Note: the PDK is modified. The flow below ran on ASAP7 with modified .lib files, in which the cells' delays, pin capacitances and power were randomly rescaled. The results are therefore not those of the original ASAP7. The other PDK files (.lef, .gds, wire RC) are unchanged.

==> config.mk <==
export PLATFORM = asap7
export DESIGN_NAME = vx_pipeline_perf_unit
export DESIGN_NICKNAME = d
export VERILOG_FILES = /design/src/rtl/vx_pipeline_perf_unit.sv
export SDC_FILE = /design/constraint.sdc
export NUM_CORES = 2
export LEC_CHECK = 0
export BC_NLDM_LIB_FILES = /design/modified/asap7sc7p5t_AO_RVT_FF_nldm_211120.lib /design/modified/asap7sc7p5t_INVBUF_RVT_FF_nldm_220122.lib /design/modified/asap7sc7p5t_OA_RVT_FF_nldm_211120.lib /design/modified/asap7sc7p5t_SIMPLE_RVT_FF_nldm_211120.lib /design/modified/asap7sc7p5t_SEQ_RVT_FF_nldm_220123.lib
export BUFFER_PORTS_ARGS = -buffer_cell BUFx2_ASAP7_75t_R
export CORE_MARGIN = 0.5
export CORE_UTILIZATION = 55
export CORNER = BC
export DETAILED_ROUTE_END_ITERATION = 8
export PLACE_DENSITY = 0.87
export REMOVE_ABC_BUFFERS = 1
export SLEW_MARGIN = 30
export SYNTH_ARGS = -nofsm -noshare
export SYNTH_HDL_FRONTEND = slang
export SYNTH_SLANG_ARGS = --single-unit
==> constraint.sdc <==
# times in ps, capacitances in fF
create_clock -name clk -period 1610 [get_ports clk]
set_input_delay 161 -clock clk [delete_from_list [all_inputs] [get_ports clk]]
set_output_delay 161 -clock clk [all_outputs]
set_load 2 [all_outputs]
==> src/rtl/vx_pipeline_perf_unit.sv <==
`default_nettype none
// +--------------------------------------------------------------------------+
// | vx_pipeline_perf_unit: event/latency counters with snapshot bank          |
// | Revision: 1.0                                                             |
// +--------------------------------------------------------------------------+
module vx_pipeline_perf_unit #(
  parameter int CTR_BITS   = 44,
  parameter int NUM_EVENTS = 8,
  parameter int INC_BITS   = 3,
  parameter int NUM_LAT    = 2,
  parameter int OUT_BITS   = 8,
  parameter int SATURATE   = 0
) (
  input  logic                           clk,
  input  logic                           reset,
  input  logic                           enable,
  input  logic                           clear,
  input  logic                           snapshot,
  input  logic [NUM_EVENTS*INC_BITS-1:0] evt_inc,
  input  logic [NUM_LAT-1:0]             lat_req_fire,
  input  logic [NUM_LAT-1:0]             lat_rsp_fire,
  output logic [NUM_EVENTS*CTR_BITS-1:0] evt_count,
  output logic [NUM_LAT*CTR_BITS-1:0]    lat_total,
  output logic [NUM_LAT*CTR_BITS-1:0]    lat_count,
  output logic [NUM_LAT*OUT_BITS-1:0]    outstanding,
  output logic [NUM_EVENTS*CTR_BITS-1:0] snap_evt_count,
  output logic [NUM_LAT*CTR_BITS-1:0]    snap_lat_total,
  output logic [NUM_LAT*CTR_BITS-1:0]    snap_lat_count,
  output logic                           snap_valid,
  output logic [NUM_EVENTS+2*NUM_LAT-1:0] overflow,
  output logic [NUM_LAT-1:0]             proto_err
);

  localparam int NUM_OVF = NUM_EVENTS + 2*NUM_LAT;
  localparam logic [OUT_BITS-1:0] OUT_MAX = '1;

  logic [NUM_EVENTS-1:0][CTR_BITS-1:0] evt_q, evt_d, snap_evt_q, snap_evt_d;
  logic [NUM_LAT-1:0][CTR_BITS-1:0]    tot_q, tot_d, snap_tot_q, snap_tot_d;
  logic [NUM_LAT-1:0][CTR_BITS-1:0]    cnt_q, cnt_d, snap_cnt_q, snap_cnt_d;
  logic [NUM_LAT-1:0][OUT_BITS-1:0]    out_q, out_d;
  logic [NUM_OVF-1:0]                  ovf_q, ovf_d;
  logic [NUM_LAT-1:0]                  perr_q, perr_d;
  logic                                snap_valid_q, snap_valid_d;

  logic [NUM_EVENTS-1:0][CTR_BITS:0] evt_sum;
  logic [NUM_LAT-1:0][CTR_BITS:0]    tot_sum, cnt_sum;

  // The carry bit of the widened sum drives both the overflow flag and saturation.
  function automatic logic [CTR_BITS-1:0] fold(input logic [CTR_BITS:0] s);
    if ((SATURATE != 0) && s[CTR_BITS]) return '1;
    return s[CTR_BITS-1:0];
  endfunction

  always_comb begin
    evt_d        = evt_q;
    tot_d        = tot_q;
    cnt_d        = cnt_q;
    out_d        = out_q;
    ovf_d        = ovf_q;
    perr_d       = perr_q;
    snap_evt_d   = snap_evt_q;
    snap_tot_d   = snap_tot_q;
    snap_cnt_d   = snap_cnt_q;
    snap_valid_d = snapshot;

    for (int i = 0; i < NUM_EVENTS; i++) begin
      evt_sum[i] = {1'b0, evt_q[i]} + {1'b0, CTR_BITS'(evt_inc[i*INC_BITS +: INC_BITS])};
      if (enable) begin
        evt_d[i] = fold(evt_sum[i]);
        if (evt_sum[i][CTR_BITS]) ovf_d[i] = 1'b1;
      end
    end

    for (int j = 0; j < NUM_LAT; j++) begin
      // Latency accrues on the in-flight count as it stood entering this cycle.
      tot_sum[j] = {1'b0, tot_q[j]} + {1'b0, CTR_BITS'(out_q[j])};
      cnt_sum[j] = {1'b0, cnt_q[j]} + {1'b0, CTR_BITS'(lat_rsp_fire[j])};
      if (enable) begin
        tot_d[j] = fold(tot_sum[j]);
        cnt_d[j] = fold(cnt_sum[j]);
        if (tot_sum[j][CTR_BITS]) ovf_d[NUM_EVENTS + j] = 1'b1;
        if (cnt_sum[j][CTR_BITS]) ovf_d[NUM_EVENTS + NUM_LAT + j] = 1'b1;
      end

      case ({lat_req_fire[j], lat_rsp_fire[j]})
        2'b10: begin
          if (out_q[j] == OUT_MAX) perr_d[j] = 1'b1;
          else                     out_d[j]  = out_q[j] + OUT_BITS'(1);
        end
        2'b01: begin
          if (out_q[j] == '0) perr_d[j] = 1'b1;
          else                out_d[j]  = out_q[j] - OUT_BITS'(1);
        end
        default: ;
      endcase
    end

    // Trackers mirror real in-flight traffic, so clear leaves them alone.
    if (clear) begin
      evt_d  = '0;
      tot_d  = '0;
      cnt_d  = '0;
      ovf_d  = '0;
      perr_d = '0;
    end

    if (snapshot) begin
      snap_evt_d = evt_q;
      snap_tot_d = tot_q;
      snap_cnt_d = cnt_q;
    end
  end

  always_ff @(posedge clk or posedge reset) begin
    if (reset) begin
      evt_q        <= '0;
      tot_q        <= '0;
      cnt_q        <= '0;
      out_q        <= '0;
      ovf_q        <= '0;
      perr_q       <= '0;
      snap_evt_q   <= '0;
      snap_tot_q   <= '0;
      snap_cnt_q   <= '0;
      snap_valid_q <= 1'b0;
    end else begin
      evt_q        <= evt_d;
      tot_q        <= tot_d;
      cnt_q        <= cnt_d;
      out_q        <= out_d;
      ovf_q        <= ovf_d;
      perr_q       <= perr_d;
      snap_evt_q   <= snap_evt_d;
      snap_tot_q   <= snap_tot_d;
      snap_cnt_q   <= snap_cnt_d;
      snap_valid_q <= snap_valid_d;
    end
  end

  assign evt_count      = evt_q;
  assign lat_total      = tot_q;
  assign lat_count      = cnt_q;
  assign outstanding    = out_q;
  assign snap_evt_count = snap_evt_q;
  assign snap_lat_total = snap_tot_q;
  assign snap_lat_count = snap_cnt_q;
  assign snap_valid     = snap_valid_q;
  assign overflow       = ovf_q;
  assign proto_err      = perr_q;

endmodule
`default_nettype wire

==> asap7_excerpts/config.mk <==
# Some lines of asap7/config.mk
# A value set with ?= is a default, which the design's own settings replace.
export DONT_USE_CELLS          = *x1p*_ASAP7* *xp*_ASAP7*
export DONT_USE_CELLS          += SDF* ICG*
export IO_PLACER_H             ?= M4
export IO_PLACER_V             ?= M5
export PLACE_DENSITY ?= 0.60
export MIN_ROUTING_LAYER       ?= M2
export MIN_CLK_ROUTING_LAYER   ?= M4
export MAX_ROUTING_LAYER       ?= M7
==> asap7_excerpts/tech.lef <==
# Some lines of asap7/lef/asap7_tech_1x_201209.lef
LAYER M1
  TYPE ROUTING ;
  DIRECTION VERTICAL ;
  PITCH 0.036 ;
  WIDTH 0.018 ;
END M1
LAYER M2
  TYPE ROUTING ;
  DIRECTION HORIZONTAL ;
  WIDTH 0.018 ;
  PITCH 0.045 0.036 ;
END M2
LAYER M3
  TYPE ROUTING ;
  DIRECTION VERTICAL ;
  PITCH 0.036 ;
  WIDTH 0.018 ;
END M3
LAYER M4
  TYPE ROUTING ;
  DIRECTION HORIZONTAL ;
  PITCH 0.048 ;
  WIDTH 0.024 ;
END M4
LAYER M5
  TYPE ROUTING ;
  DIRECTION VERTICAL ;
  PITCH 0.048 ;
  WIDTH 0.024 ;
END M5
LAYER M6
  TYPE ROUTING ;
  DIRECTION HORIZONTAL ;
  PITCH 0.064 ;
  WIDTH 0.032 ;
END M6
LAYER M7
  TYPE ROUTING ;
  DIRECTION VERTICAL ;
  PITCH 0.064 ;
  WIDTH 0.032 ;
  TYPE ROUTING ;
  DIRECTION VERTICAL ;
END M7
# Some lines of asap7/lef/asap7sc7p5t_28_R_1x_220121a.lef
SITE asap7sc7p5t
  CLASS CORE ;
  SIZE 0.054 BY 0.270 ;
END asap7sc7p5t
==> asap7_excerpts/setRC.tcl <==
# Some lines of asap7/setRC.tcl
# Resistance in kohm and capacitance in fF, per um of wire. Final timing uses extracted values instead.
set_layer_rc -layer M2 -resistance 4.62311E-02 -capacitance 1.84542E-01
set_layer_rc -layer M3 -resistance 3.63251E-02 -capacitance 1.53955E-01
set_layer_rc -layer M4 -resistance 2.03083E-02 -capacitance 1.89434E-01
set_layer_rc -layer M5 -resistance 1.93005E-02 -capacitance 1.71593E-01
set_layer_rc -layer M6 -resistance 1.18619E-02 -capacitance 1.76146E-01
set_layer_rc -layer M7 -resistance 1.25311E-02 -capacitance 1.47030E-01
set_wire_rc -signal -resistance 3.23151E-02 -capacitance 1.73323E-01
set_wire_rc -clock -resistance 5.13971E-02 -capacitance 1.44549E-01
==> asap7_excerpts/modified/cells.lib <==
/* modified .lib (not the original values) */
/* An excerpt, not the whole library; the values are the modified ones that the flow read. Cells:
   for some kinds of gate, the type with the most instances after synthesis. Some cells of the worst
   setup path after synthesis are included. Delay tables are given for some arcs of that path, cut
   to the rows and columns near its slews and loads. Of an arc's conditions, only those that set its
   delay on the path are kept. The other tables are samples, cut to their first index points. All
   files have the units and conditions of the first. Everything else is left out. */
/* /design/modified/asap7sc7p5t_AO_RVT_FF_nldm_211120.lib (modified) */
library (asap7sc7p5t_AO_RVT_FF_nldm_211120) {
  delay_model : table_lookup;
  capacitive_load_unit (1,ff);
  leakage_power_unit : "1pW";
  time_unit : "1ps";
  voltage_unit : "1V";
  nom_voltage : 0.77;
  lu_table_template (delay_template_7x7_x1) {
    variable_1 : input_net_transition;
    variable_2 : total_output_net_capacitance;
  }
  cell (AO21x1_ASAP7_75t_R) {
    area : 0.08748;
    leakage_power () {
      value : 127.944;
    }
    pin (Y) {
      direction : output;
      function : "(A1 * A2) + (B)";
      max_capacitance : 46.08;
      timing () {
        related_pin : "A1";
        timing_sense : positive_unate;
        timing_type : combinational;
        cell_rise (delay_template_7x7_x1) {
          index_1 ("5, 10");
          index_2 ("0.72, 1.44");
          values ( \
            "10.3366, 12.2435", \
            "11.0726, 12.9826" \
          );
        }
      }
    }
    pin (A1) {
      direction : input;
      capacitance : 0.514607;
      rise_capacitance : 0.514607;
      fall_capacitance : 0.507626;
    }
    pin (A2) {
      direction : input;
      capacitance : 0.526364;
      rise_capacitance : 0.526364;
      fall_capacitance : 0.526221;
    }
    pin (B) {
      direction : input;
      capacitance : 0.526604;
      rise_capacitance : 0.520259;
      fall_capacitance : 0.526604;
    }
  }
}
/* /design/modified/asap7sc7p5t_INVBUF_RVT_FF_nldm_220122.lib (modified) */
library (asap7sc7p5t_INVBUF_RVT_FF_nldm_211120) {
  lu_table_template (delay_template_7x7_x1) {
    variable_1 : input_net_transition;
    variable_2 : total_output_net_capacitance;
  }
  power_lut_template (power_template_7x7_x1) {
    variable_1 : input_transition_time;
    variable_2 : total_output_net_capacitance;
  }
  cell (BUFx2_ASAP7_75t_R) {
    area : 0.0729;
    leakage_power () {
      value : 111.333;
    }
    pin (Y) {
      direction : output;
      function : "A";
      max_capacitance : 92.16;
      internal_power () {
        related_pin : "A";
        rise_power (power_template_7x7_x1) {
          index_1 ("5, 10, 20");
          index_2 ("1.44, 2.88, 5.76");
          values ( \
            "0.410059, 0.428772, 0.448634", \
            "0.397785, 0.414079, 0.432987", \
            "0.387363, 0.398747, 0.408876" \
          );
        }
      }
    }
    pin (A) {
      direction : input;
      capacitance : 0.496256;
      rise_capacitance : 0.496256;
      fall_capacitance : 0.495967;
    }
  }
  cell (BUFx6f_ASAP7_75t_R) {
    area : 0.1458;
    pin (Y) {
      direction : output;
      function : "A";
      max_capacitance : 184.32;
      timing () {
        related_pin : "A";
        timing_sense : positive_unate;
        timing_type : combinational;
        cell_rise (delay_template_7x7_x1) {
          index_1 ("5, 10, 20");
          index_2 ("2.88, 5.76");
          values ( \
            "7.15494, 8.24211", \
            "8.16333, 9.24499", \
            "9.78586, 10.8801" \
          );
        }
      }
    }
    pin (A) {
      direction : input;
      capacitance : 1.14652;
      rise_capacitance : 1.14652;
      fall_capacitance : 1.14347;
    }
  }
  cell (INVx1_ASAP7_75t_R) {
    area : 0.04374;
    leakage_power () {
      value : 75.0173;
    }
    pin (Y) {
      direction : output;
      function : "!A";
      max_capacitance : 46.08;
      timing () {
        related_pin : "A";
        timing_sense : negative_unate;
        timing_type : combinational;
        cell_fall (delay_template_7x7_x1) {
          index_1 ("5, 10");
          index_2 ("1.44, 2.88");
          values ( \
            "3.82727, 5.83761", \
            "4.76203, 6.82182" \
          );
        }
      }
    }
    pin (A) {
      direction : input;
      capacitance : 0.485438;
      rise_capacitance : 0.485411;
      fall_capacitance : 0.485438;
    }
  }
}
/* /design/modified/asap7sc7p5t_OA_RVT_FF_nldm_211120.lib (modified) */
library (asap7sc7p5t_OA_RVT_FF_nldm_211120) {
  lu_table_template (delay_template_7x7_x1) {
    variable_1 : input_net_transition;
    variable_2 : total_output_net_capacitance;
  }
  power_lut_template (power_template_7x7_x1) {
    variable_1 : input_transition_time;
    variable_2 : total_output_net_capacitance;
  }
  cell (OA211x2_ASAP7_75t_R) {
    area : 0.11664;
    pin (Y) {
      direction : output;
      function : "(A1 * B * C) + (A2 * B * C)";
      max_capacitance : 92.16;
      timing () {
        related_pin : "B";
        timing_sense : positive_unate;
        timing_type : combinational;
        when : "(A1 * !A2 * C)";
        cell_rise (delay_template_7x7_x1) {
          index_1 ("5, 10, 20");
          index_2 ("1.44, 2.88");
          values ( \
            "17.7869, 20.3445", \
            "18.6942, 21.251", \
            "20.5944, 23.1517" \
          );
        }
      }
    }
    pin (A1) {
      direction : input;
      capacitance : 0.35717;
      rise_capacitance : 0.354182;
      fall_capacitance : 0.35717;
    }
    pin (A2) {
      direction : input;
      capacitance : 0.376477;
      rise_capacitance : 0.376244;
      fall_capacitance : 0.376477;
    }
    pin (B) {
      direction : input;
      capacitance : 0.288431;
      rise_capacitance : 0.288431;
      fall_capacitance : 0.283992;
    }
    pin (C) {
      direction : input;
      capacitance : 0.295192;
      rise_capacitance : 0.295192;
      fall_capacitance : 0.289834;
    }
  }
  cell (OA21x2_ASAP7_75t_R) {
    area : 0.10206;
    leakage_power () {
      value : 151.543;
    }
    pin (Y) {
      direction : output;
      function : "(A1 * B) + (A2 * B)";
      max_capacitance : 92.16;
      internal_power () {
        related_pin : "B";
        when : "(!A1 * A2)";
        rise_power (power_template_7x7_x1) {
          index_1 ("5, 10, 20");
          index_2 ("1.44, 2.88, 5.76");
          values ( \
            "0.294063, 0.307672, 0.322836", \
            "0.286072, 0.298778, 0.314748", \
            "0.279631, 0.288723, 0.294324" \
          );
        }
      }
    }
    pin (A1) {
      direction : input;
      capacitance : 0.408116;
      rise_capacitance : 0.402679;
      fall_capacitance : 0.408116;
    }
    pin (A2) {
      direction : input;
      capacitance : 0.428003;
      rise_capacitance : 0.428003;
      fall_capacitance : 0.427958;
    }
    pin (B) {
      direction : input;
      capacitance : 0.419972;
      rise_capacitance : 0.419972;
      fall_capacitance : 0.415306;
    }
  }
  cell (OAI21x1_ASAP7_75t_R) {
    area : 0.11664;
    pin (Y) {
      direction : output;
      function : "(!A1 * !A2) + (!B)";
      max_capacitance : 46.08;
      timing () {
        related_pin : "A2";
        timing_sense : negative_unate;
        timing_type : combinational;
        cell_rise (delay_template_7x7_x1) {
          index_1 ("10, 20");
          index_2 ("0.72, 1.44");
          values ( \
            "7.82928, 9.52433", \
            "9.45385, 11.39" \
          );
        }
      }
    }
    pin (A1) {
      direction : input;
      capacitance : 0.817879;
      rise_capacitance : 0.817879;
      fall_capacitance : 0.808447;
    }
    pin (A2) {
      direction : input;
      capacitance : 0.712087;
      rise_capacitance : 0.711223;
      fall_capacitance : 0.712087;
    }
    pin (B) {
      direction : input;
      capacitance : 0.910067;
      rise_capacitance : 0.909658;
      fall_capacitance : 0.910067;
    }
  }
}
/* /design/modified/asap7sc7p5t_SIMPLE_RVT_FF_nldm_211120.lib (modified) */
library (asap7sc7p5t_SIMPLE_RVT_FF_nldm_250407) {
  lu_table_template (delay_template_7x7) {
    variable_1 : input_net_transition;
    variable_2 : total_output_net_capacitance;
  }
  cell (AND3x1_ASAP7_75t_R) {
    area : 0.08748;
    cell_leakage_power : 99.3027;
    leakage_power () {
      value : 99.3027;
    }
    pin (Y) {
      direction : output;
      function : "(A * B * C)";
      max_capacitance : 46.08;
      timing () {
        related_pin : "A";
        timing_sense : positive_unate;
        timing_type : combinational;
        cell_rise (delay_template_7x7) {
          index_1 ("5, 10");
          index_2 ("0.72, 1.44");
          values ( \
            "10.262, 11.9299", \
            "11.0801, 12.7387" \
          );
        }
      }
    }
    pin (A) {
      direction : input;
      capacitance : 0.659855;
      rise_capacitance : 0.658946;
      fall_capacitance : 0.659855;
    }
    pin (B) {
      direction : input;
      capacitance : 0.618571;
      rise_capacitance : 0.618571;
      fall_capacitance : 0.607289;
    }
    pin (C) {
      direction : input;
      capacitance : 0.651871;
      rise_capacitance : 0.651871;
      fall_capacitance : 0.639813;
    }
  }
  cell (FAx1_ASAP7_75t_R) {
    area : 0.20412;
    cell_leakage_power : 225.417;
    leakage_power () {
      value : 225.417;
    }
    pin (CON) {
      direction : output;
      function : "(!A * !B) + (!A * !CI) + (!B * !CI)";
      max_capacitance : 46.08;
      timing () {
        related_pin : "A";
        timing_sense : negative_unate;
        timing_type : combinational;
        cell_rise (delay_template_7x7) {
          index_1 ("5, 10, 20");
          index_2 ("0.72, 1.44");
          values ( \
            "13.2033, 16.7564", \
            "14.4764, 18.0414", \
            "16.8051, 20.37" \
          );
        }
      }
    }
    pin (SN) {
      direction : output;
      function : "(A * B * !CI) + (A * !B * CI) + (!A * B * CI) + (!A * !B * !CI)";
      max_capacitance : 46.08;
    }
    pin (A) {
      direction : input;
      capacitance : 1.71636;
      rise_capacitance : 1.71636;
      fall_capacitance : 1.71478;
    }
    pin (B) {
      direction : input;
      capacitance : 1.88326;
      rise_capacitance : 1.88052;
      fall_capacitance : 1.88326;
    }
    pin (CI) {
      direction : input;
      capacitance : 1.38708;
      rise_capacitance : 1.38519;
      fall_capacitance : 1.38708;
    }
  }
  cell (NAND2x1_ASAP7_75t_R) {
    area : 0.08748;
    cell_leakage_power : 120.488;
    leakage_power () {
      value : 120.488;
    }
    pin (Y) {
      direction : output;
      function : "(!A) + (!B)";
      max_capacitance : 46.08;
      timing () {
        related_pin : "A";
        timing_sense : negative_unate;
        timing_type : combinational;
        cell_rise (delay_template_7x7) {
          index_1 ("5, 10");
          index_2 ("0.72, 1.44");
          values ( \
            "8.60798, 10.8305", \
            "10.4273, 12.6631" \
          );
        }
      }
    }
    pin (A) {
      direction : input;
      capacitance : 1.07898;
      rise_capacitance : 1.07898;
      fall_capacitance : 1.04531;
    }
    pin (B) {
      direction : input;
      capacitance : 1.08055;
      rise_capacitance : 1.07894;
      fall_capacitance : 1.08055;
    }
  }
  cell (NOR2x1_ASAP7_75t_R) {
    area : 0.08748;
    cell_leakage_power : 119.27;
    leakage_power () {
      value : 119.27;
    }
    pin (Y) {
      direction : output;
      function : "(!A * !B)";
      max_capacitance : 46.08;
      timing () {
        related_pin : "A";
        timing_sense : negative_unate;
        timing_type : combinational;
        cell_rise (delay_template_7x7) {
          index_1 ("5, 10, 20");
          index_2 ("0.72, 1.44");
          values ( \
            "4.25595, 5.44087", \
            "5.02041, 6.24315", \
            "6.00528, 7.46313" \
          );
        }
      }
    }
    pin (A) {
      direction : input;
      capacitance : 1.08944;
      rise_capacitance : 1.05275;
      fall_capacitance : 1.08944;
    }
    pin (B) {
      direction : input;
      capacitance : 1.10419;
      rise_capacitance : 1.10419;
      fall_capacitance : 1.10223;
    }
  }
  cell (OR3x1_ASAP7_75t_R) {
    area : 0.08748;
    cell_leakage_power : 175.464;
    leakage_power () {
      value : 175.464;
    }
    pin (Y) {
      direction : output;
      function : "(A) + (B) + (C)";
      max_capacitance : 46.08;
    }
    pin (A) {
      direction : input;
      capacitance : 0.581789;
      rise_capacitance : 0.581789;
      fall_capacitance : 0.580696;
    }
    pin (B) {
      direction : input;
      capacitance : 0.545736;
      rise_capacitance : 0.535299;
      fall_capacitance : 0.545736;
    }
    pin (C) {
      direction : input;
      capacitance : 0.575179;
      rise_capacitance : 0.563515;
      fall_capacitance : 0.575179;
    }
  }
  cell (OR4x1_ASAP7_75t_R) {
    area : 0.10206;
    pin (Y) {
      direction : output;
      function : "(A) + (B) + (C) + (D)";
      max_capacitance : 46.08;
      timing () {
        related_pin : "D";
        timing_sense : positive_unate;
        timing_type : combinational;
        cell_fall (delay_template_7x7) {
          index_1 ("10, 20, 40");
          index_2 ("1.44, 2.88");
          values ( \
            "26.2332, 30.465", \
            "27.5959, 31.8275", \
            "29.7899, 34.0826" \
          );
        }
      }
    }
    pin (A) {
      direction : input;
      capacitance : 0.584668;
      rise_capacitance : 0.584668;
      fall_capacitance : 0.583288;
    }
    pin (B) {
      direction : input;
      capacitance : 0.546144;
      rise_capacitance : 0.535908;
      fall_capacitance : 0.546144;
    }
    pin (C) {
      direction : input;
      capacitance : 0.544977;
      rise_capacitance : 0.533703;
      fall_capacitance : 0.544977;
    }
    pin (D) {
      direction : input;
      capacitance : 0.561094;
      rise_capacitance : 0.548836;
      fall_capacitance : 0.561094;
    }
  }
  cell (OR4x2_ASAP7_75t_R) {
    area : 0.11664;
    pin (Y) {
      direction : output;
      function : "(A) + (B) + (C) + (D)";
      max_capacitance : 92.16;
      timing () {
        related_pin : "D";
        timing_sense : positive_unate;
        timing_type : combinational;
        cell_fall (delay_template_7x7) {
          index_1 ("10, 20");
          index_2 ("1.44, 2.88, 5.76");
          values ( \
            "29.1703, 32.1203, 36.8365", \
            "30.4902, 33.4387, 38.1582" \
          );
        }
      }
    }
    pin (A) {
      direction : input;
      capacitance : 0.584688;
      rise_capacitance : 0.584688;
      fall_capacitance : 0.583666;
    }
    pin (B) {
      direction : input;
      capacitance : 0.546433;
      rise_capacitance : 0.536023;
      fall_capacitance : 0.546433;
    }
    pin (C) {
      direction : input;
      capacitance : 0.544398;
      rise_capacitance : 0.533543;
      fall_capacitance : 0.544398;
    }
    pin (D) {
      direction : input;
      capacitance : 0.560446;
      rise_capacitance : 0.548252;
      fall_capacitance : 0.560446;
    }
  }
  cell (TIEHIx1_ASAP7_75t_R) {
    area : 0.04374;
    cell_leakage_power : 1.85942;
    leakage_power () {
      value : 1.85942;
    }
    pin (H) {
      direction : output;
      function : "1";
    }
  }
  cell (XNOR2x2_ASAP7_75t_R) {
    area : 0.16038;
    cell_leakage_power : 375.107;
    leakage_power () {
      value : 375.107;
    }
    pin (Y) {
      direction : output;
      function : "(A * B) + (!A * !B)";
      max_capacitance : 92.16;
      timing () {
        related_pin : "A";
        timing_sense : non_unate;
        timing_type : combinational;
        cell_rise (delay_template_7x7) {
          index_1 ("5, 10, 20");
          index_2 ("1.44, 2.88");
          values ( \
            "20.5279, 22.7727", \
            "21.6718, 23.9219", \
            "23.6738, 25.921" \
          );
        }
      }
    }
    pin (A) {
      direction : input;
      capacitance : 0.757568;
      rise_capacitance : 0.753081;
      fall_capacitance : 0.757568;
    }
    pin (B) {
      direction : input;
      capacitance : 0.710038;
      rise_capacitance : 0.710038;
      fall_capacitance : 0.642752;
    }
  }
}
/* /design/modified/asap7sc7p5t_SEQ_RVT_FF_nldm_220123.lib (modified) */
library (asap7sc7p5t_SEQ_RVT_FF_nldm_220123) {
  lu_table_template (delay_template_7x7) {
    variable_1 : input_net_transition;
    variable_2 : total_output_net_capacitance;
  }
  power_lut_template (passive_power_template_7x1) {
    variable_1 : input_transition_time;
  }
  cell (DFFASRHQNx1_ASAP7_75t_R) {
    area : 0.37908;
    leakage_power () {
      value : 272.66;
    }
    pin (QN) {
      direction : output;
      function : "IQN";
      max_capacitance : 46.08;
      timing () {
        related_pin : "CLK";
        timing_sense : non_unate;
        timing_type : rising_edge;
        cell_rise (delay_template_7x7) {
          index_1 ("5, 10");
          index_2 ("0.72, 1.44, 2.88");
          values ( \
            "31.0329, 33.9997, 38.8965", \
            "32.3056, 35.2808, 40.1801" \
          );
        }
      }
    }
    pin (CLK) {
      direction : input;
      capacitance : 0.488057;
      rise_capacitance : 0.488057;
      fall_capacitance : 0.487869;
      internal_power () {
        when : "(!D * !RESETN * !SETN * !QN)";
        rise_power (passive_power_template_7x1) {
          index_1 ("5, 10, 20");
          values ( \
            "0.49506, 0.487897, 0.480959" \
          );
        }
      }
    }
    pin (D) {
      direction : input;
      capacitance : 0.604726;
      rise_capacitance : 0.604726;
      fall_capacitance : 0.601896;
    }
    pin (RESETN) {
      direction : input;
      capacitance : 0.778822;
      rise_capacitance : 0.778822;
      fall_capacitance : 0.776294;
    }
    pin (SETN) {
      direction : input;
      capacitance : 1.12953;
      rise_capacitance : 1.12725;
      fall_capacitance : 1.12953;
    }
    ff (IQN,IQNN) {
      clear : "!SETN";
      clocked_on : "CLK";
      next_state : "!D";
      preset : "!RESETN";
    }
  }
}
# results with the modified .lib
* Use of the excerpt's cells after synthesis
** Cells by type
- INVx1 :: count 1146, area of all instances 50.126 µm²
- DFFASRHQNx1 :: count 1087, area of all instances 412.060 µm²
- BUFx2 :: count 949, area of all instances 69.182 µm²
- NAND2x1 :: count 648, area of all instances 56.687 µm²
- OA21x2 :: count 593, area of all instances 60.522 µm²
- OR3x1 :: count 264, area of all instances 23.095 µm²
- AND3x1 :: count 253, area of all instances 22.132 µm²
- XNOR2x2 :: count 215, area of all instances 34.482 µm²
- OR4x1 :: count 193, area of all instances 19.698 µm²
- OAI21x1 :: count 173, area of all instances 20.179 µm²
- NOR2x1 :: count 70, area of all instances 6.124 µm²
- OA211x2 :: count 68, area of all instances 7.932 µm²
- AO21x1 :: count 51, area of all instances 4.461 µm²
- FAx1 :: count 12, area of all instances 2.449 µm²
- OR4x2 :: count 2, area of all instances 0.233 µm²
- BUFx6f :: count 1, area of all instances 0.146 µm²
- TIEHIx1 :: count 1, area of all instances 0.044 µm²
- other types (24) :: count 555, area of all instances 61.207 µm²
- total :: count 6281, area of all instances 850.758 µm²

* Cell delays on the worst setup path before layout
OpenSTA, ideal clock, no wires.
** Start of the path
- Path kind :: in2reg
- Input arrival :: 161.0 ps
** Arc by arc
- INVx1 :: pins A to Y, edges rise to fall, slew at the input 0.0 ps, fanout 4, output load 2.46 fF, cell delay 4.3 ps, output arrival 165.3 ps
- OR5x1 :: pins D to Y, edges fall to fall, slew at the input 7.6 ps, fanout 5, output load 2.66 fF, cell delay 35.1 ps, output arrival 200.4 ps
- OR4x2 :: pins D to Y, edges fall to fall, slew at the input 19.4 ps, fanout 5, output load 2.95 fF, cell delay 33.5 ps, output arrival 233.9 ps
- OR4x2 :: pins D to Y, edges fall to fall, slew at the input 14.5 ps, fanout 7, output load 4.42 fF, cell delay 35.2 ps, output arrival 269.1 ps
- OR4x1 :: pins D to Y, edges fall to fall, slew at the input 17.9 ps, fanout 2, output load 1.90 fF, cell delay 28.7 ps, output arrival 297.8 ps
- OAI21x1 :: pins A2 to Y, edges fall to rise, slew at the input 14.6 ps, fanout 1, output load 0.29 fF, cell delay 7.5 ps, output arrival 305.3 ps
- OA211x2 :: pins B to Y, edges rise to rise, slew at the input 10.7 ps, fanout 1, output load 1.15 fF, cell delay 18.3 ps, output arrival 323.6 ps
- BUFx6f :: pins A to Y, edges rise to rise, slew at the input 8.3 ps, fanout 1, output load 0.60 fF, cell delay 7.0 ps, output arrival 330.6 ps
** End of the path
- Arrival time :: 330.6 ps
- Required time :: 1598.0 ps
- Slack :: 1267.4 ps

# results with the modified .lib
==> flow_summary_export.csv <==
group,metric,value,unit
status,status,"finished, final reports clean",
sta,fin_crit,512,ps
cells_and_area,multi_input_area,319,µm²
route,drc,0,
sta,slew_viol_final,0,
placement,dpl_cell_area,925,µm²
cts,cts_buffer_depth,3,
sta,tns,0,ps
route,drt-total-wl,20600,µm
sta,setup_viol,0,
grt,grt_use_total,0.146,
cells_and_area,final_cell_mix,"INVx1 (1149), BUFx2 (1118), DFFASRHQNx1 (1087), TIEHIx1 (1087), NAND2x1 (648)",
grt,grt_pass1_vias,52339,
synthesis,syn_area,851,µm²
die,rows,145,
setup_path,path_cells,"BUFx2 -> INVx3 -> BUFx6f -> BUFx16f -> BUFx6f -> OA211x2",
route,postRouteAntennaNets,0,
setup_path,crit_required,1655,ps
cts,root_buffer,"BUFx8",
flow_run,cap_violations,0,
cts,cts_setup_buffers,0,
route,dr_wl_m3,10200,µm
cells_and_area,layout-drive-gt1-share,0.325,
sta,min_period_over_period,0.318,
route,drt_first_pass_iters,6,
route,wl_m2,5810,µm
cts,cts_tree,"built",
die,start_util,0.554,
cells_and_area,fin_area,953,µm²
sta,fmax,1.95,GHz
synthesis,synth.avg_cell_area,0.135,µm²
route,viasPerCell,7.47,
cells_and_area,areaGrowthSynthToFinish,12.0,%
setup_path,critical_path_class,"input port to flip-flop",
placement,gp_congestion,0.653,
setup_path,crit_buf_inv,5,
synthesis,ys_ff_latch,1087,
setup_path,cpPeakStageDelay,58,ps
cells_and_area,seq_area,412,µm²
sta,skew,9.48,ps
grt,grt_pass1_wl,30000,µm
min_path,hold_path.class,"flip-flop to flip-flop",
sta,setup_slack,1098,ps
placement,numPortBuffers,1119,
placement,hpwl,15600,µm
cts,htree_levels,2,
cts,cts_resized,0,
power,leakage,730,nW
route,wl_per_cell,2.56,µm
synthesis,yosysSeqAreaShare,0.484,
placement,dpl.cell_count,7924,
power,ir_drop,1930,µV
grt,grt_max_degree,146,
die,fp.dieW,40.3,µm
setup_path,startpoint_type,"input port",
die,die_h,40.3,µm
sta,rsz0062_at_grt,"no",
setup_path,reg2reg_slack,1313,ps
setup_path,cp-end-kind,"flip-flop",
setup_path,cpMostUsedCell,"BUFx6f",
cells_and_area,fin_nets,7676,
setup_path,cp_top_family,"buffers and inverters",
synthesis,syn_inst,6281,
placement,pre_cts_ws,1103,ps
sta,slew_headroom,0.156,
synthesis,synth.distinct_cells,41,
setup_path,cp_slowest_cell,"OA211x2",
die,die_area,1630,µm²
sta,tightest_slew,270,ps
cts,clock-sinks,1087,
route,num_vias,60106,
die,core_area,1540,µm²
route,initialDrtViolationCount,1767,
power,total_power,2.76,mW
setup_path,crit_fanout,110,
sta,finalHoldViolations,0,
cts,cts_made_buffers,60,
grt,grt_overflow,0,
cts,ctsHoldBuffers,0,
cells_and_area,nFillCells,6907,
route,wl_m4,3780,µm
synthesis,synth-async-reset-ratio,1.00,
synthesis,yosys_most_used_dff,"DFFASRHQNx1",
cells_and_area,mostFrequentLayoutCell,"INVx1",
setup_path,cp.arrival,557,ps
cts,clkTransAtPathRegs,9,ps
power,p_per_area,2890,nW/µm²
cells_and_area,n_antenna_cell,0,
die,ioPinCount,1120,
synthesis,yosysWarnings,1,
cts,clk_latency,55,ps
cells_and_area,finalNonFillerCells,8043,
worst register-to-register path, stage by stage (launching register included):
cell and delay, ps:
DFFASRHQNx1 53, INVx1 16, FAx1 20, MAJx2 24, OA221x2 22, OR4x1 28
AO221x1 45, OR4x1 44, XNOR2x2 24, AND2x2 9
routing by layer:
metal,share of wire,global-route usage,up-vias
M7,0,0,-
M6,0.00029,0,0
M5,0.039,0.0310,12
M4,0.18,0.0667,788
M3,0.49,0.299,5853
M2,0.28,0.322,32729
M1,-,-,20724
report_power, final:
group	total, mW	internal [mW]	switching [mW]
Combinational	0.617	0.364	0.253
Clock	0.981	0.618	0.363
Sequential	1.16	1.10	0.0546
registers in the layout, indices dropped and copies added, names as in the netlist:
signal / cells
proto_err: 2
snap_evt_count: 352
overflow: 12
snap_lat_total: 88
lat_total: 88
snap_lat_count: 88
snap_valid: 1
evt_count: 352
lat_count: 88
outstanding: 16
path summary, 6_finish.rpt:
kind,startpoint,cells after the start,endpoint
max,clear,6,evt_count[117]
min,overflow[6],1,overflow[6]
max reg2reg,outstanding[9],9,lat_total[77]
min reg2reg,overflow[6],1,overflow[6]
max in group asynchronous,reset,6,evt_count[51]
min in group asynchronous,reset,2,snap_evt_count[97]
cell families (layout without fill, tap and decap cells):
family          Yosys count  count (layout)  synth area share
flops                  1087            1087             0.484
compound gates          989             989             0.128
simple gates           1850            1850             0.198
xor+xnor                230             230            0.0434
other cells               1            1087         0.0000514
fa+ha+maj                23              23           0.00458
buf+inv                2101            2414             0.141
per-stage QoR:
step	util	hold WS [ps]
detailed placement	0.602	30.1
finish	0.620	30.2
global route	0.620	32.1
global placement	0.601	30.0
CTS	0.618	30.2
floorplan	-	28.7
synthesized netlist by cell type, types with 70 or more instances:
library cell,n,area [µm²]
AND2x2,201,17.6
AND3x1,253,22.1
BUFx2,949,69.2
DFFASRHQNx1,1087,412
INVx1,1146,50.1
NAND2x1,648,56.7
NOR2x1,70,6.12
OA21x2,593,60.5
OAI21x1,173,20.2
OR2x2,97,8.49
OR3x1,264,23.1
OR4x1,193,19.7
XNOR2x2,215,34.5
layout make-up:
type	count	area share
Clock buffer	60	0.0194
Timing Repair Buffer	1157	0.0927
Tap cell	363	0.0111
Inverter	1146	0.0527
Sequential cell	1087	0.432
Tie cell	1087	0.0499
Multi-Input combinational cell	3092	0.334
Clock inverter	51	0.00736
No activity file was read; power rests on OpenSTA's default activity.
